## src/rtl/hls_ctrl_pkg.sv

```systemverilog
// Shared definitions for the ap_ctrl_hs initiator and the future ap_ctrl_chain variant.
package hls_ctrl_pkg;

  typedef enum logic [2:0] {
    ST_IDLE      = 3'd0,
    ST_WAIT_IDLE = 3'd1,
    ST_START     = 3'd2,
    ST_RUN       = 3'd3,
    ST_ERR       = 3'd4
  } ctrl_state_e;

  localparam int unsigned DEFAULT_TIMEOUT = 32'd1048576;

  // Bit positions of the ap_ctrl signals in the HLS control/status register word.
  localparam int AP_START_BIT = 0;
  localparam int AP_DONE_BIT  = 1;
  localparam int AP_IDLE_BIT  = 2;
  localparam int AP_READY_BIT = 3;

  function automatic logic [3:0] ap_status_word(input logic start, input logic done,
                                                input logic idle, input logic ready);
    logic [3:0] w;
    w               = '0;
    w[AP_START_BIT] = start;
    w[AP_DONE_BIT]  = done;
    w[AP_IDLE_BIT]  = idle;
    w[AP_READY_BIT] = ready;
    return w;
  endfunction

endpackage

```

## src/rtl/hls_ap_ctrl_master_if.sv

```systemverilog
// ap_ctrl_hs block-level handshake between the controller (master) and one kernel (slave).
interface hls_ap_ctrl_master_if;
  logic ap_start;
  logic ap_idle;
  logic ap_ready;
  logic ap_done;

  modport master (output ap_start, input ap_idle, input ap_ready, input ap_done);
  modport slave  (input ap_start, output ap_idle, output ap_ready, output ap_done);
endinterface

```

## src/rtl/hls_run_timer.sv

```systemverilog
// Per-invocation cycle counter: saturating count, watchdog compare and latency latch.
module hls_run_timer #(
  parameter int          CYC_W   = 32,
  parameter int unsigned TIMEOUT = 32'd1048576
) (
  input  logic             ap_clk,
  input  logic             ap_rst_n,
  input  logic             run,
  input  logic             latch,
  output logic             expired,
  output logic [CYC_W-1:0] last_cycles
);

  localparam logic [CYC_W-1:0] CNT_MAX = '1;
  localparam logic [CYC_W-1:0] LIMIT   = CYC_W'(TIMEOUT);

  logic [CYC_W-1:0] cnt;
  logic [CYC_W-1:0] cnt_incl;

  // cnt_incl is the run length including the current cycle; a run may last
  // exactly LIMIT cycles, so a done in that cycle still wins over the watchdog.
  assign cnt_incl = (cnt == CNT_MAX) ? CNT_MAX : cnt + CYC_W'(1);
  assign expired  = run && (cnt_incl >= LIMIT);

  always_ff @(posedge ap_clk or negedge ap_rst_n) begin
    if (!ap_rst_n) begin
      cnt         <= '0;
      last_cycles <= '0;
    end else begin
      if (!run) cnt <= '0;
      else      cnt <= cnt_incl;
      if (latch) last_cycles <= cnt_incl;
    end
  end

endmodule

```

## src/rtl/hls_ap_ctrl_master.sv

```systemverilog
// Initiator for ap_ctrl_hs kernels: runs a kernel N times with latency tracking and a watchdog.
//
//   state     | meaning
//   IDLE      | ready for a host command
//   WAIT_IDLE | waiting for the kernel to report ap_idle
//   START     | ap_start held high until ap_ready
//   RUN       | kernel accepted the start, waiting for ap_done
//   ERR       | watchdog expired, one cycle before returning to IDLE
module hls_ap_ctrl_master
  import hls_ctrl_pkg::*;
#(
  parameter int          CNT_W   = 16,
  parameter int          CYC_W   = 32,
  parameter int unsigned TIMEOUT = DEFAULT_TIMEOUT
) (
  input  logic                 ap_clk,
  input  logic                 ap_rst_n,
  input  logic                 cmd_valid,
  output logic                 cmd_ready,
  input  logic [CNT_W-1:0]     cmd_count,
  input  logic                 cmd_abort,
  hls_ap_ctrl_master_if.master ap,
  output logic                 busy,
  output logic                 done_pulse,
  output logic                 timeout_err,
  output logic [CNT_W-1:0]     runs_done,
  output logic [CYC_W-1:0]     last_cycles
);

  ctrl_state_e      state, state_nxt;
  logic [CNT_W-1:0] remaining;
  logic             load;
  logic             run_done;
  logic             timeout_hit;
  logic             done_nxt;
  logic             timer_run;
  logic             expired;

  // All status outputs decode directly from registers.
  assign cmd_ready   = (state == ST_IDLE);
  assign ap.ap_start = (state == ST_START);
  assign busy        = (state == ST_WAIT_IDLE) || (state == ST_START) || (state == ST_RUN);
  assign timer_run   = (state == ST_START) || (state == ST_RUN);

  hls_run_timer #(
    .CYC_W   (CYC_W),
    .TIMEOUT (TIMEOUT)
  ) u_run_timer (
    .ap_clk      (ap_clk),
    .ap_rst_n    (ap_rst_n),
    .run         (timer_run),
    .latch       (run_done),
    .expired     (expired),
    .last_cycles (last_cycles)
  );

  always_ff @(posedge ap_clk or negedge ap_rst_n) begin
    if (!ap_rst_n) state <= ST_IDLE;
    else           state <= state_nxt;
  end

  always_comb begin
    state_nxt   = state;
    load        = 1'b0;
    run_done    = 1'b0;
    timeout_hit = 1'b0;
    done_nxt    = 1'b0;
    case (state)
      ST_IDLE: begin
        if (cmd_valid) begin
          load = 1'b1;
          if (cmd_count == '0) done_nxt  = 1'b1;
          else                 state_nxt = ST_WAIT_IDLE;
        end
      end
      ST_WAIT_IDLE: begin
        if (ap.ap_idle) state_nxt = ST_START;
      end
      ST_START, ST_RUN: begin
        if (ap.ap_done) begin
          run_done = 1'b1;
          if ((remaining == CNT_W'(1)) || cmd_abort) begin
            state_nxt = ST_IDLE;
            done_nxt  = 1'b1;
          end else begin
            state_nxt = ST_WAIT_IDLE;
          end
        end else if (expired) begin
          state_nxt   = ST_ERR;
          timeout_hit = 1'b1;
          done_nxt    = 1'b1;
        end else if ((state == ST_START) && ap.ap_ready) begin
          state_nxt = ST_RUN;
        end
      end
      ST_ERR:  state_nxt = ST_IDLE;
      default: state_nxt = ST_IDLE;
    endcase
  end

  always_ff @(posedge ap_clk or negedge ap_rst_n) begin
    if (!ap_rst_n) begin
      remaining   <= '0;
      runs_done   <= '0;
      timeout_err <= 1'b0;
      done_pulse  <= 1'b0;
    end else begin
      done_pulse <= done_nxt;
      if (load) begin
        remaining   <= cmd_count;
        runs_done   <= '0;
        timeout_err <= 1'b0;
      end else if (run_done) begin
        remaining <= remaining - CNT_W'(1);
        runs_done <= runs_done + CNT_W'(1);
      end else if (timeout_hit) begin
        timeout_err <= 1'b1;
      end
    end
  end

endmodule

```

## src/flat_wrapper.sv

```systemverilog
// flat-port wrapper written by rule: the top's interface ports become plain ports
module hls_ap_ctrl_master_flat import hls_ctrl_pkg::*;
#(
  parameter int          CNT_W   = 16,
  parameter int          CYC_W   = 32,
  parameter int unsigned TIMEOUT = DEFAULT_TIMEOUT
)
  (ap_clk, ap_rst_n, cmd_valid, cmd_ready, cmd_count, cmd_abort, busy, done_pulse, timeout_err, runs_done, last_cycles, ap_ap_start, ap_ap_idle, ap_ap_ready, ap_ap_done);
  hls_ap_ctrl_master_if ap_i ();
  input  logic ap_clk;
  input  logic ap_rst_n;
  input  logic cmd_valid;
  output logic cmd_ready;
  input  logic [CNT_W-1:0] cmd_count;
  input  logic cmd_abort;
  output logic busy;
  output logic done_pulse;
  output logic timeout_err;
  output logic [CNT_W-1:0] runs_done;
  output logic [CYC_W-1:0] last_cycles;
  output wire logic [$bits(ap_i.ap_start)-1:0] ap_ap_start;
  input wire logic [$bits(ap_i.ap_idle)-1:0] ap_ap_idle;
  input wire logic [$bits(ap_i.ap_ready)-1:0] ap_ap_ready;
  input wire logic [$bits(ap_i.ap_done)-1:0] ap_ap_done;
  assign ap_ap_start = ap_i.ap_start;
  assign ap_i.ap_idle = ap_ap_idle;
  assign ap_i.ap_ready = ap_ap_ready;
  assign ap_i.ap_done = ap_ap_done;
  hls_ap_ctrl_master #(.CNT_W(CNT_W), .CYC_W(CYC_W), .TIMEOUT(TIMEOUT)) u_core (.ap_clk(ap_clk), .ap_rst_n(ap_rst_n), .cmd_valid(cmd_valid), .cmd_ready(cmd_ready), .cmd_count(cmd_count), .cmd_abort(cmd_abort), .ap(ap_i), .busy(busy), .done_pulse(done_pulse), .timeout_err(timeout_err), .runs_done(runs_done), .last_cycles(last_cycles));
endmodule
```

## config.mk

```make
export PLATFORM = asap7
export DESIGN_NAME = hls_ap_ctrl_master_flat
export DESIGN_NICKNAME = d
export VERILOG_FILES = /design/src/rtl/hls_ctrl_pkg.sv /design/src/rtl/hls_ap_ctrl_master_if.sv /design/src/rtl/hls_run_timer.sv /design/src/rtl/hls_ap_ctrl_master.sv /design/src/flat_wrapper.sv
export SDC_FILE = /design/constraint.sdc
export NUM_CORES = 1
export LEC_CHECK = 0
export ABC_AREA = 1
export BUFFER_PORTS_ARGS = -buffer_cell BUFx2_ASAP7_75t_R
export CORE_AREA = 1 1 15 15.2
export CORNER = TC
export DETAILED_ROUTE_END_ITERATION = 7
export DIE_AREA = 0 0 16 16.2
export PLACE_DENSITY_LB_ADDON = 0.15
export SYNTH_ARGS = -nofsm -noshare
export SYNTH_HDL_FRONTEND = slang
export SYNTH_SLANG_ARGS = --single-unit
```

## constraint.sdc

```tcl
# times in ps, capacitances in fF
create_clock -name ap_clk -period 734 [get_ports ap_clk]
set_clock_uncertainty 5 [all_clocks]
set_input_delay 183.5 -clock ap_clk [delete_from_list [all_inputs] [get_ports ap_clk]]
set_output_delay 183.5 -clock ap_clk [all_outputs]
set_load 0.5 [all_outputs]
```

==> impl_results.md, run 1 <==
* FF+latch count, synth at 101
* Fin crit share at 64.3%
* # DRC at 0
* Critical path peak fanout at 19
* Non-filler cells, final at 934
* Per-cell routed wire length at 1.82 um
* Initial Util at 44.1%
* FF+latch area at 38.3 um^2
* Dpl cell area at 97.8 um^2
* Syn Area/Cell at 0.131 um^2
* Layout fillers at 1103
* CTS clk-pin slew, worst paths at 30 ps
* Post-CTS setup buffer count at 0
* Global-route wire length before repair at 2810 um
* Path type of the worst min-delay path: reg -> reg
* Most common cell in the netlist: NOR2x1
* Max-Slew Margin vs Limit at 18.7%
* CP Buf/Inv Count at 2
* Peak VDD IR at 0.00167 V
* TritonCTS Sinks at 101
* Vias in the first global route at 5767
* Final Util at 50.9%
* Register area share after synthesis at 44.4%
* Chip width at 16 um
* # port buffers at 75
* # diodes at 0
* Clk Latency, worst-skew pair at 68 ps
* GRT Total Usage at 8.29%
* DIE AREA at 259 um^2
* Critical Path End Type: output pin
* Hold Fails Final Rpt at 0
* Maxcap violations at 0
* P&R area growth vs syn at 15.3%
* Core area at 196 um^2
* Min-delay src: u_core.runs_done[3]$_DFFE_PN0P_
* Reg2reg end: u_core.state[0]$_DFFE_PN0P_
* H-tree level count at 3
* Post-synthesis async set-or-reset flop share at 100%
* Cell count after synthesis at 657
* Fin. max-slew vios at 0
* Setup TNS at 0 ps
* Worst R2R Setup Slack at 297 ps
* Top cells by count, synth: 118 x NOR2x1, 101 x DFFASRHQNx1, 99 x INVx1
* Startpoint types: register
* Placer Congestion at 0.570
* Aggregate global routing overflow at 0
* Vias at 6003
* Finish-stage setup viols at 0
* Hold path cells at 1
* CP max stage delay at 82 ps
* Routed Antenna Nets at 0
* Height of the chip at 16.2 um
* WS Path Type: reg -> out
* Multi-input logic area at 41.9 um^2
* Fmax at 2120 MHz
* Hold Path Sink: u_core.runs_done[3]$_DFFE_PN0P_
* CP max stage cell: DFFASRHQNx1
* # hold bufs at CTS at 0
* Setup ws final at 262 ps
* Mapped Area at 86.3 um^2
* Minimum clock period at 472 ps
* Clk buf depth at 2
* Synth top area share at 44.4%
* Cell area after layout at 99.5 um^2
* Worst slack at placement at 231 ps
* Total placed cells including tap cells at 918
* Top post-synthesis cells by area: DFFASRHQNx1 44%, NOR2x1 12%, NAND2x1 8.3%
* RSZ-0062 raised after global routing: no
* Clock root buffer: BUFx4
* Slew @ Worst Pin at 260 ps
* Cell taking the most area after synthesis: DFFASRHQNx1
* Outcome: complete, no violations
* First drt pass iteration count at 4
* Total power at 403 uW
* Worst-path cell chain: INVx1, NOR2x1, AO21x1, BUFx2
* Family with the most delay on the worst path: flip-flops
* Iter 0 DRT Violations at 168
* Post-DP HPWL at 1300 um
* Pwr Density at 4050 nW/um^2
* Critical Path Stages at 4
* Fraction of layout cells with a size suffix above 1 at 19.0%
* Prevailing post-synth register cell: DFFASRHQNx1
* Distinct cells, synth at 30
* CTS tree: done
* WP data arrival at 284 ps
* Leakage power at 68.8 nW
* WHS at 56.1 ps
* Fin nets at 848
* R2r worst-path depth at 12
* I/O Pins at 76
* TritonCTS Buffers at 9
* Post-DR vias/cell at 6.43
* Core Rows at 52
* Post-CTS sizing at 0
* Warning count from the yosys run at 1
* CP Data Required Time at 546 ps
* Largest net degree at the start of global routing at 75
* Final wirelength at 1700 um
* R2r startpoint: u_core.u_run_timer.cnt[0]$_DFF_PN0_
## power breakdown
| group | leakage (nW) | internal (mW) | switching (mW) | total [mW] |
|---|---|---|---|---|
| registers | 14.9 | 0.135 | 0.0203 | 0.156 |
| clock network | 2.17 | 0.0377 | 0.0556 | 0.0933 |
| logic | 51.7 | 0.0611 | 0.0935 | 0.155 |
## per-layer routing
metal  vias to the layer above  wire length, um  track usage [%]
M3                         258              892             17.7
M7                           -                0                0
M6                           0                0                0
M4                          46              124             2.78
M1                        2320                -                -
M5                           0               35             1.63
M2                        3379              643             18.2
## layout make-up
| cell class | instances | share of cell area [%] |
|---|---|---|
| Clock buffer | 12 | 1.41 |
| Clock inverter | 4 | 0.352 |
| Inverter | 99 | 4.37 |
| Multi-Input combinational cell | 435 | 42.1 |
| Sequential cell | 101 | 38.5 |
| Tap cell | 104 | 3.05 |
| Tie cell | 101 | 4.44 |
| Timing Repair Buffer | 78 | 5.77 |
## how the worst max path moves through the flow
| stage | end | from |
|---|---|---|
| global placement | u_core.runs_done[5]$_DFFE_PN0P_ | ap_ap_done |
| global route | busy | u_core.state[2]$_DFFE_PN0P_ |
| floorplan | u_core.runs_done[5]$_DFFE_PN0P_ | ap_ap_done |
| CTS | busy | u_core.state[2]$_DFFE_PN0P_ |
| finish | busy | u_core.state[2]$_DFFE_PN0P_ |
| detailed placement | u_core.runs_done[5]$_DFFE_PN0P_ | ap_ap_done |
## sequential cells by signal, indices dropped and copies added, names as in the netlist
| register | flops |
|---|---|
| u_core.runs_done | 16 |
| u_core.remaining | 16 |
| u_core.state | 3 |
| u_core.done_pulse | 1 |
| u_core.u_run_timer.last_cycles | 32 |
| u_core.timeout_err | 1 |
| u_core.u_run_timer.cnt | 32 |
## cells in the final DEF (no fill, tap or decap)
cell type,netlist,layout
XOR2x2,5,5
OAI21x1,26,26
INVx2,0,1
AO221x1,9,9
OR4x1,6,6
AND2x2,32,32
OA211x2,3,3
NAND2x1,82,82
NOR2x2,3,3
AO32x1,5,5
NAND2x2,3,3
AND2x4,1,1
OR3x1,8,8
INVx5,0,1
OAI22x1,1,1
INVx4,0,2
NOR2x1,118,118
BUFx2,20,75
AND5x1,2,2
AND3x1,30,30
BUFx4,0,9
INVx1,99,98
NAND3x1,4,4
AOI22x1,1,1
OR2x2,5,5
TIEHIx1,1,101
BUFx3,0,4
AOI21x1,21,21
NOR3x1,2,2
OA21x2,11,11
AOI211x1,1,1
AO21x1,54,54
AND4x1,2,2
BUFx10,0,2
DFFASRHQNx1,101,101
INVx3,0,1
## kinds of logic (layout without fill, tap and decap cells)
kind of cell | Yosys count | after routing | synth area share (%)
AO/OA/AOI/OAI | 132 | 132 | 16.3
buffers and inverters | 120 | 193 | 7.01
flip-flops | 101 | 101 | 44.4
XOR/XNOR | 5 | 5 | 0.929
AND/OR/NAND/NOR | 298 | 298 | 31.4
other | 1 | 101 | 0.0507
Power figures use the tool's default switching activity.
==> inputs of run 2 (changes only) <==
- clock period: 734 -> 390 ps (I/O delays scaled with it)
==> impl_results.md, run 2 (synthesis results as in run 1) <==
* Global-route wire length before repair at 2880 um
* Hold Fails Final Rpt at 0
* Fin. max-slew vios at 0
* I/O Pins at 76
* Initial Util at 44.1%
* Largest net degree at the start of global routing at 43
* # port buffers at 75
* Startpoint types: register
* Aggregate global routing overflow at 0
* Reg2reg end: u_core.state[0]$_DFFE_PN0P_
* Cell area after layout at 104 um^2
* Fin nets at 899
* Layout fillers at 1090
* DR WL M4 at 131 um
* P&R area growth vs syn at 20.9%
* FF+latch area at 38.3 um^2
* Pwr Density at 7440 nW/um^2
* Minimum clock period at 381 ps
* Dpl cell area at 100 um^2
* TritonCTS Sinks at 101
* Clock root buffer: BUFx4
* Maxcap violations at 0
* # DRC at 0
* Vias in the first global route at 5905
* Commonest non-fill, non-tap cell in the layout: NOR2x1
* GRT Total Usage at 8.53%
* Clk buf depth at 2
* Critical Path End Type: register
* Final Util at 53.4%
* Critical path peak fanout at 5
* Fin crit share at 97.7%
* Peak VDD IR at 0.00234 V
* Routed Antenna Nets at 0
* CTS clk-pin slew, worst paths at 30 ps
* Outcome: complete, no violations
* CTS tree: done
* Finish-stage setup viols at 0
* Post-DR vias/cell at 6.36
* CP Data Required Time at 435 ps
* Max-Slew Margin vs Limit at 52.2%
* Core area at 196 um^2
* TritonCTS Buffers at 9
* R2r worst-path depth at 13
* Setup ws final at 9.05 ps
* WP data arrival at 426 ps
* # diodes at 0
* Slew @ Worst Pin at 153 ps
* Iter 0 DRT Violations at 164
* R2r startpoint: u_core.u_run_timer.cnt[6]$_DFF_PN0_
* Biggest regs: u_core.u_run_timer.cnt: 32 flops, u_core.u_run_timer.last_cycles: 32 flops
* Per-cell routed wire length at 1.83 um
* WS Path Type: reg -> reg
* Clk Latency, worst-skew pair at 67 ps
* DRT M2 WL at 671 um
* Fraction of layout cells with a size suffix above 1 at 24.2%
* DIE AREA at 259 um^2
* Worst slack at placement at 8.39 ps
* Fmax at 2630 MHz
* Leakage power at 79.0 nW
* Height of the chip at 16.2 um
* Most frequent cells in the layout: 115 x NOR2x1, 101 x DFFASRHQNx1, 101 x TIEHIx1
* Worst R2R Setup Slack at 9 ps
* Core Rows at 52
* Multi-input logic area at 42.2 um^2
* M3 WL at 948 um
* H-tree level count at 3
* Path type of the worst min-delay path: in -> async
* Chip width at 16 um
* Final wirelength at 1790 um
* First drt pass iteration count at 4
* Placer Congestion at 0.590
* Post-DP HPWL at 1400 um
* Vias at 6256
run 2: changes by cell type in the layout (fill, tap and decap cells not counted), moves of 2 or more:
cell,change
INVx4,-2
BUFx6f,+2
BUFx3,+48
NAND2x2,+2
NOR2x2,+3
NOR2x1,-3
NAND2x1,-2
run 2: what timing repair did:
item,CTS,global route
setup endpoints to repair,0,10
resized for setup,0,7
hold buffers,0,0
setup buffers,0,22
run 2: power by group:
group | switching [mW] | internal (mW)
Combinational | 0.181 | 0.129
Clock | 0.100 | 0.0747
Sequential | 0.0374 | 0.254
Total | 0.318 | 0.458
run 2: cell type report:
class | instances | share of cell area [%]
Sequential cell | 101 | 36.7
Multi-Input combinational cell | 435 | 40.5
Tap cell | 104 | 2.91
Tie cell | 101 | 4.23
Clock inverter | 2 | 0.182
Clock buffer | 12 | 1.44
Inverter | 99 | 4.18
Timing Repair Buffer | 129 | 9.92
run 2: how the worst max path moves through the flow:
| stage | from | to | slack [ps] | depth (start not counted) |
|---|---|---|---|---|
| after floorplan | u_core.u_run_timer.cnt[0]$_DFF_PN0_ | u_core.state[0]$_DFFE_PN0P_ | 17 | 13 |
| after global placement | u_core.u_run_timer.cnt[3]$_DFF_PN0_ | u_core.u_run_timer.last_cycles[17]$_DFFE_PN0P_ | 14 | 10 |
| after CTS | u_core.u_run_timer.cnt[4]$_DFF_PN0_ | u_core.state[0]$_DFFE_PN0P_ | 7 | 13 |
| after global routing | u_core.u_run_timer.cnt[6]$_DFF_PN0_ | u_core.state[0]$_DFFE_PN0P_ | -2 | 13 |
| after detailed placement | u_core.u_run_timer.cnt[4]$_DFF_PN0_ | u_core.state[0]$_DFFE_PN0P_ | 8 | 13 |
| final | u_core.u_run_timer.cnt[6]$_DFF_PN0_ | u_core.state[0]$_DFFE_PN0P_ | 9 | 13 |
run 2: routing by layer:
metal | track usage (%) | share of wire (%)
M2 | 18.6 | 37
M3 | 18.4 | 53
M4 | 1.94 | 7.3
M5 | 2.45 | 2.4
M6 | 0 | 0
M7 | 0 | 0
run 2: worst max-delay path, stage by stage (launching register included):
cell and delay (ps):
DFFASRHQNx1 78, NOR2x1 23, NAND2x1 21, NOR2x2 26, NAND2x2 17, BUFx4f 25
OAI21x1 17, OAI21x1 19, NAND2x1 20, NOR2x1 17, NAND3x1 33, OAI21x1 23
AND2x2 26, OAI21x1 11
run 2: stage by stage:
stage	TNS (ps)	hold WS, ps	instances	total power, mW
global route	-1.75	28.7	983	0.809
detailed placement	0	57.6	947	0.609
CTS	0	35.9	961	0.781
global placement	0	57.1	947	0.605
finish	0	32.3	983	0.776
floorplan	0	54.3	757	0.545
==> inputs of run 3 (changes only) <==
- RECOVER_POWER: unset -> 100
==> impl_results.md, run 3 (synthesis results as in run 1) <==
* Non-filler cells, final at 983
* Gr busiest metal: M2
* Worst R2R Setup Slack at 10 ps
* Clock power share at 22.6%
* Critical path peak fanout at 5
* Biggest regs: u_core.u_run_timer.cnt: 32 flops, u_core.u_run_timer.last_cycles: 32 flops
* FF+latch area at 38.3 um^2
* Family with the most delay on the worst path: simple AND/OR/NAND/NOR gates
* # port buffers at 75
* Post-DP HPWL at 1400 um
* Most frequent cells in the layout: 115 x NOR2x1, 101 x DFFASRHQNx1, 101 x TIEHIx1
* CP Data Required Time at 435 ps
* First drt pass iteration count at 4
* Core Rows at 52
* Global-route wire length before repair at 2880 um
* Iter 0 DRT Violations at 161
* M4 GRT Util at 1.94%
* Routed Antenna Nets at 0
* GR M3 Demand/Resource at 18.4%
* CP max stage cell: DFFASRHQNx1
* Clk buf depth at 2
* Clk Latency, worst-skew pair at 67 ps
* Clock root buffer: BUFx4
* Outcome: complete, no violations
* CTS tree: done
* Maxcap violations at 0
* TritonCTS Buffers at 9
* CTS clk-pin slew, worst paths at 29 ps
* Hold Fails Final Rpt at 0
* Aggregate global routing overflow at 0
* Max-Slew Margin vs Limit at 36.0%
* Switch share at 41.2%
* Pwr Density at 7430 nW/um^2
* Fin. max-slew vios at 0
* Final wirelength at 1800 um
* CP Buf/Inv Count at 1
* # hold bufs at CTS at 0
* WP data arrival at 425 ps
* Startpoint types: register
* Fin nets at 899
* Chip width at 16 um
* Register share of total power at 37.7%
* Combinational fraction of design power at 39.6%
* Internal power at 455 uW
* Core area at 196 um^2
* Minimum clock period at 380 ps
* Slew @ Worst Pin at 205 ps
* Initial Util at 44.1%
* Path type of the worst min-delay path: in -> async
* Height of the chip at 16.2 um
* Largest net degree at the start of global routing at 43
* Leakage power at 78.0 nW
* Fin crit share at 97.5%
* Multi-input logic area at 42.2 um^2
* CP max stage delay at 78 ps
* Critical Path End Type: register
* P&R area growth vs syn at 20.5%
* Vias in the first global route at 5905
* GRT Total Usage at 8.53%
* Layout fillers at 1101
* Vias at 6261
* Placer Congestion at 0.590
* Setup TNS at 0 ps
* Per-cell routed wire length at 1.83 um
* Fraction of layout cells with a size suffix above 1 at 24.2%
* Fmax at 2630 MHz
* # DRC at 0
* TritonCTS Sinks at 101
* Worst-path cell chain: NOR2x1, NAND2x1, NOR2x2, NAND2x2, BUFx4f, OAI21x1, OAI21x1, NAND2x1, NOR2x1, NAND3x1, OAI21x1, AND2x2, OAI21x1
* Total placed cells including tap cells at 947
* M2 global-route usage at 18.6%
* DIE AREA at 259 um^2
* Finish-stage setup viols at 0
* Peak VDD IR at 0.00234 V
* # diodes at 0
* Post-DR vias/cell at 6.37
* WS Path Type: reg -> reg
* Commonest non-fill, non-tap cell in the layout: NOR2x1
* CP most frequent cell: OAI21x1
* I/O Pins at 76
* H-tree level count at 3
* P_sw at 318 uW
==> run 3: worst reg2reg max path, delay by kind of cell (launching register included) <==
kind | cells | stage delay (ps)
and+or+nand+nor | 8 | 185
buffers and inverters | 1 | 25
DFF | 1 | 78
AOI/OAI and AO/OA | 4 | 71
==> run 3: power groups by stage <==
| stage | sequential (mW) | clock [mW] | combinational, mW |
|---|---|---|---|
| 6_report | 0.292 | 0.175 | 0.307 |
| 5_1_grt | 0.295 | 0.187 | 0.324 |
| 4_1_cts | 0.291 | 0.178 | 0.312 |
| 3_5_place_dp | 0.298 | 0 | 0.311 |
| 3_3_place_gp | 0.297 | 0 | 0.307 |
| 2_1_floorplan | 0.293 | 0 | 0.252 |
==> run 3: worst paths after layout <==
path / start / to / cells after the start
hold reg to reg: u_core.runs_done[3]$_DFFE_PN0P_ / u_core.runs_done[3]$_DFFE_PN0P_ / 1
max in group asynchronous: ap_rst_n / u_core.remaining[1]$_DFFE_PN0P_ / 2
setup reg to reg: u_core.u_run_timer.cnt[6]$_DFF_PN0_ / u_core.state[0]$_DFFE_PN0P_ / 13
min in group ap_clk: cmd_count[4] / u_core.remaining[4]$_DFFE_PN0P_ / 2
hold / removal: ap_rst_n / u_core.u_run_timer.last_cycles[26]$_DFFE_PN0P_ / 1
setup / recovery: u_core.u_run_timer.cnt[6]$_DFF_PN0_ / u_core.state[0]$_DFFE_PN0P_ / 13
==> run 3: area by class of cell <==
cell class / count / area share (%)
inverter: 99 / 4.19
sequential: 101 / 36.8
tap: 104 / 2.92
clock buffer: 12 / 1.44
timing repair buffer: 129 / 9.63
tie: 101 / 4.25
multi-input combinational: 435 / 40.6
clock inverter: 2 / 0.182
==> run 3: routing by layer <==
metal  vias to the layer above  part of all wire [%]  wire [um]
M7                           -                     0          0
M6                           0                     0          0
M5                           0                   2.4         44
M4                          55                   7.2        129
M3                         292                    53        950
M2                        3494                    38        674
M1                        2420                     -          -
==> run 3: per-stage QoR <==
step	area (um^2)	hold slack (ps)	utilization [%]	setup slack [ps]	power, mW
final	104	46.5	53.2	9.90	0.773
after global placement	100	57.1	51.3	13.9	0.605
after floorplan	90.7	54.3	-	16.6	0.545
after CTS	102	35.9	52.2	7.25	0.781
after global routing	104	44.9	53.2	-1.71	0.805
after detailed placement	100	57.6	51.3	8.39	0.609
==> run 3: repair_timing <==
action                     in CTS  in global routing
resized for setup               0                  7
hold endpoints to repair        0                  0
setup endpoints to repair       0                 10
setup buffers                   0                 22
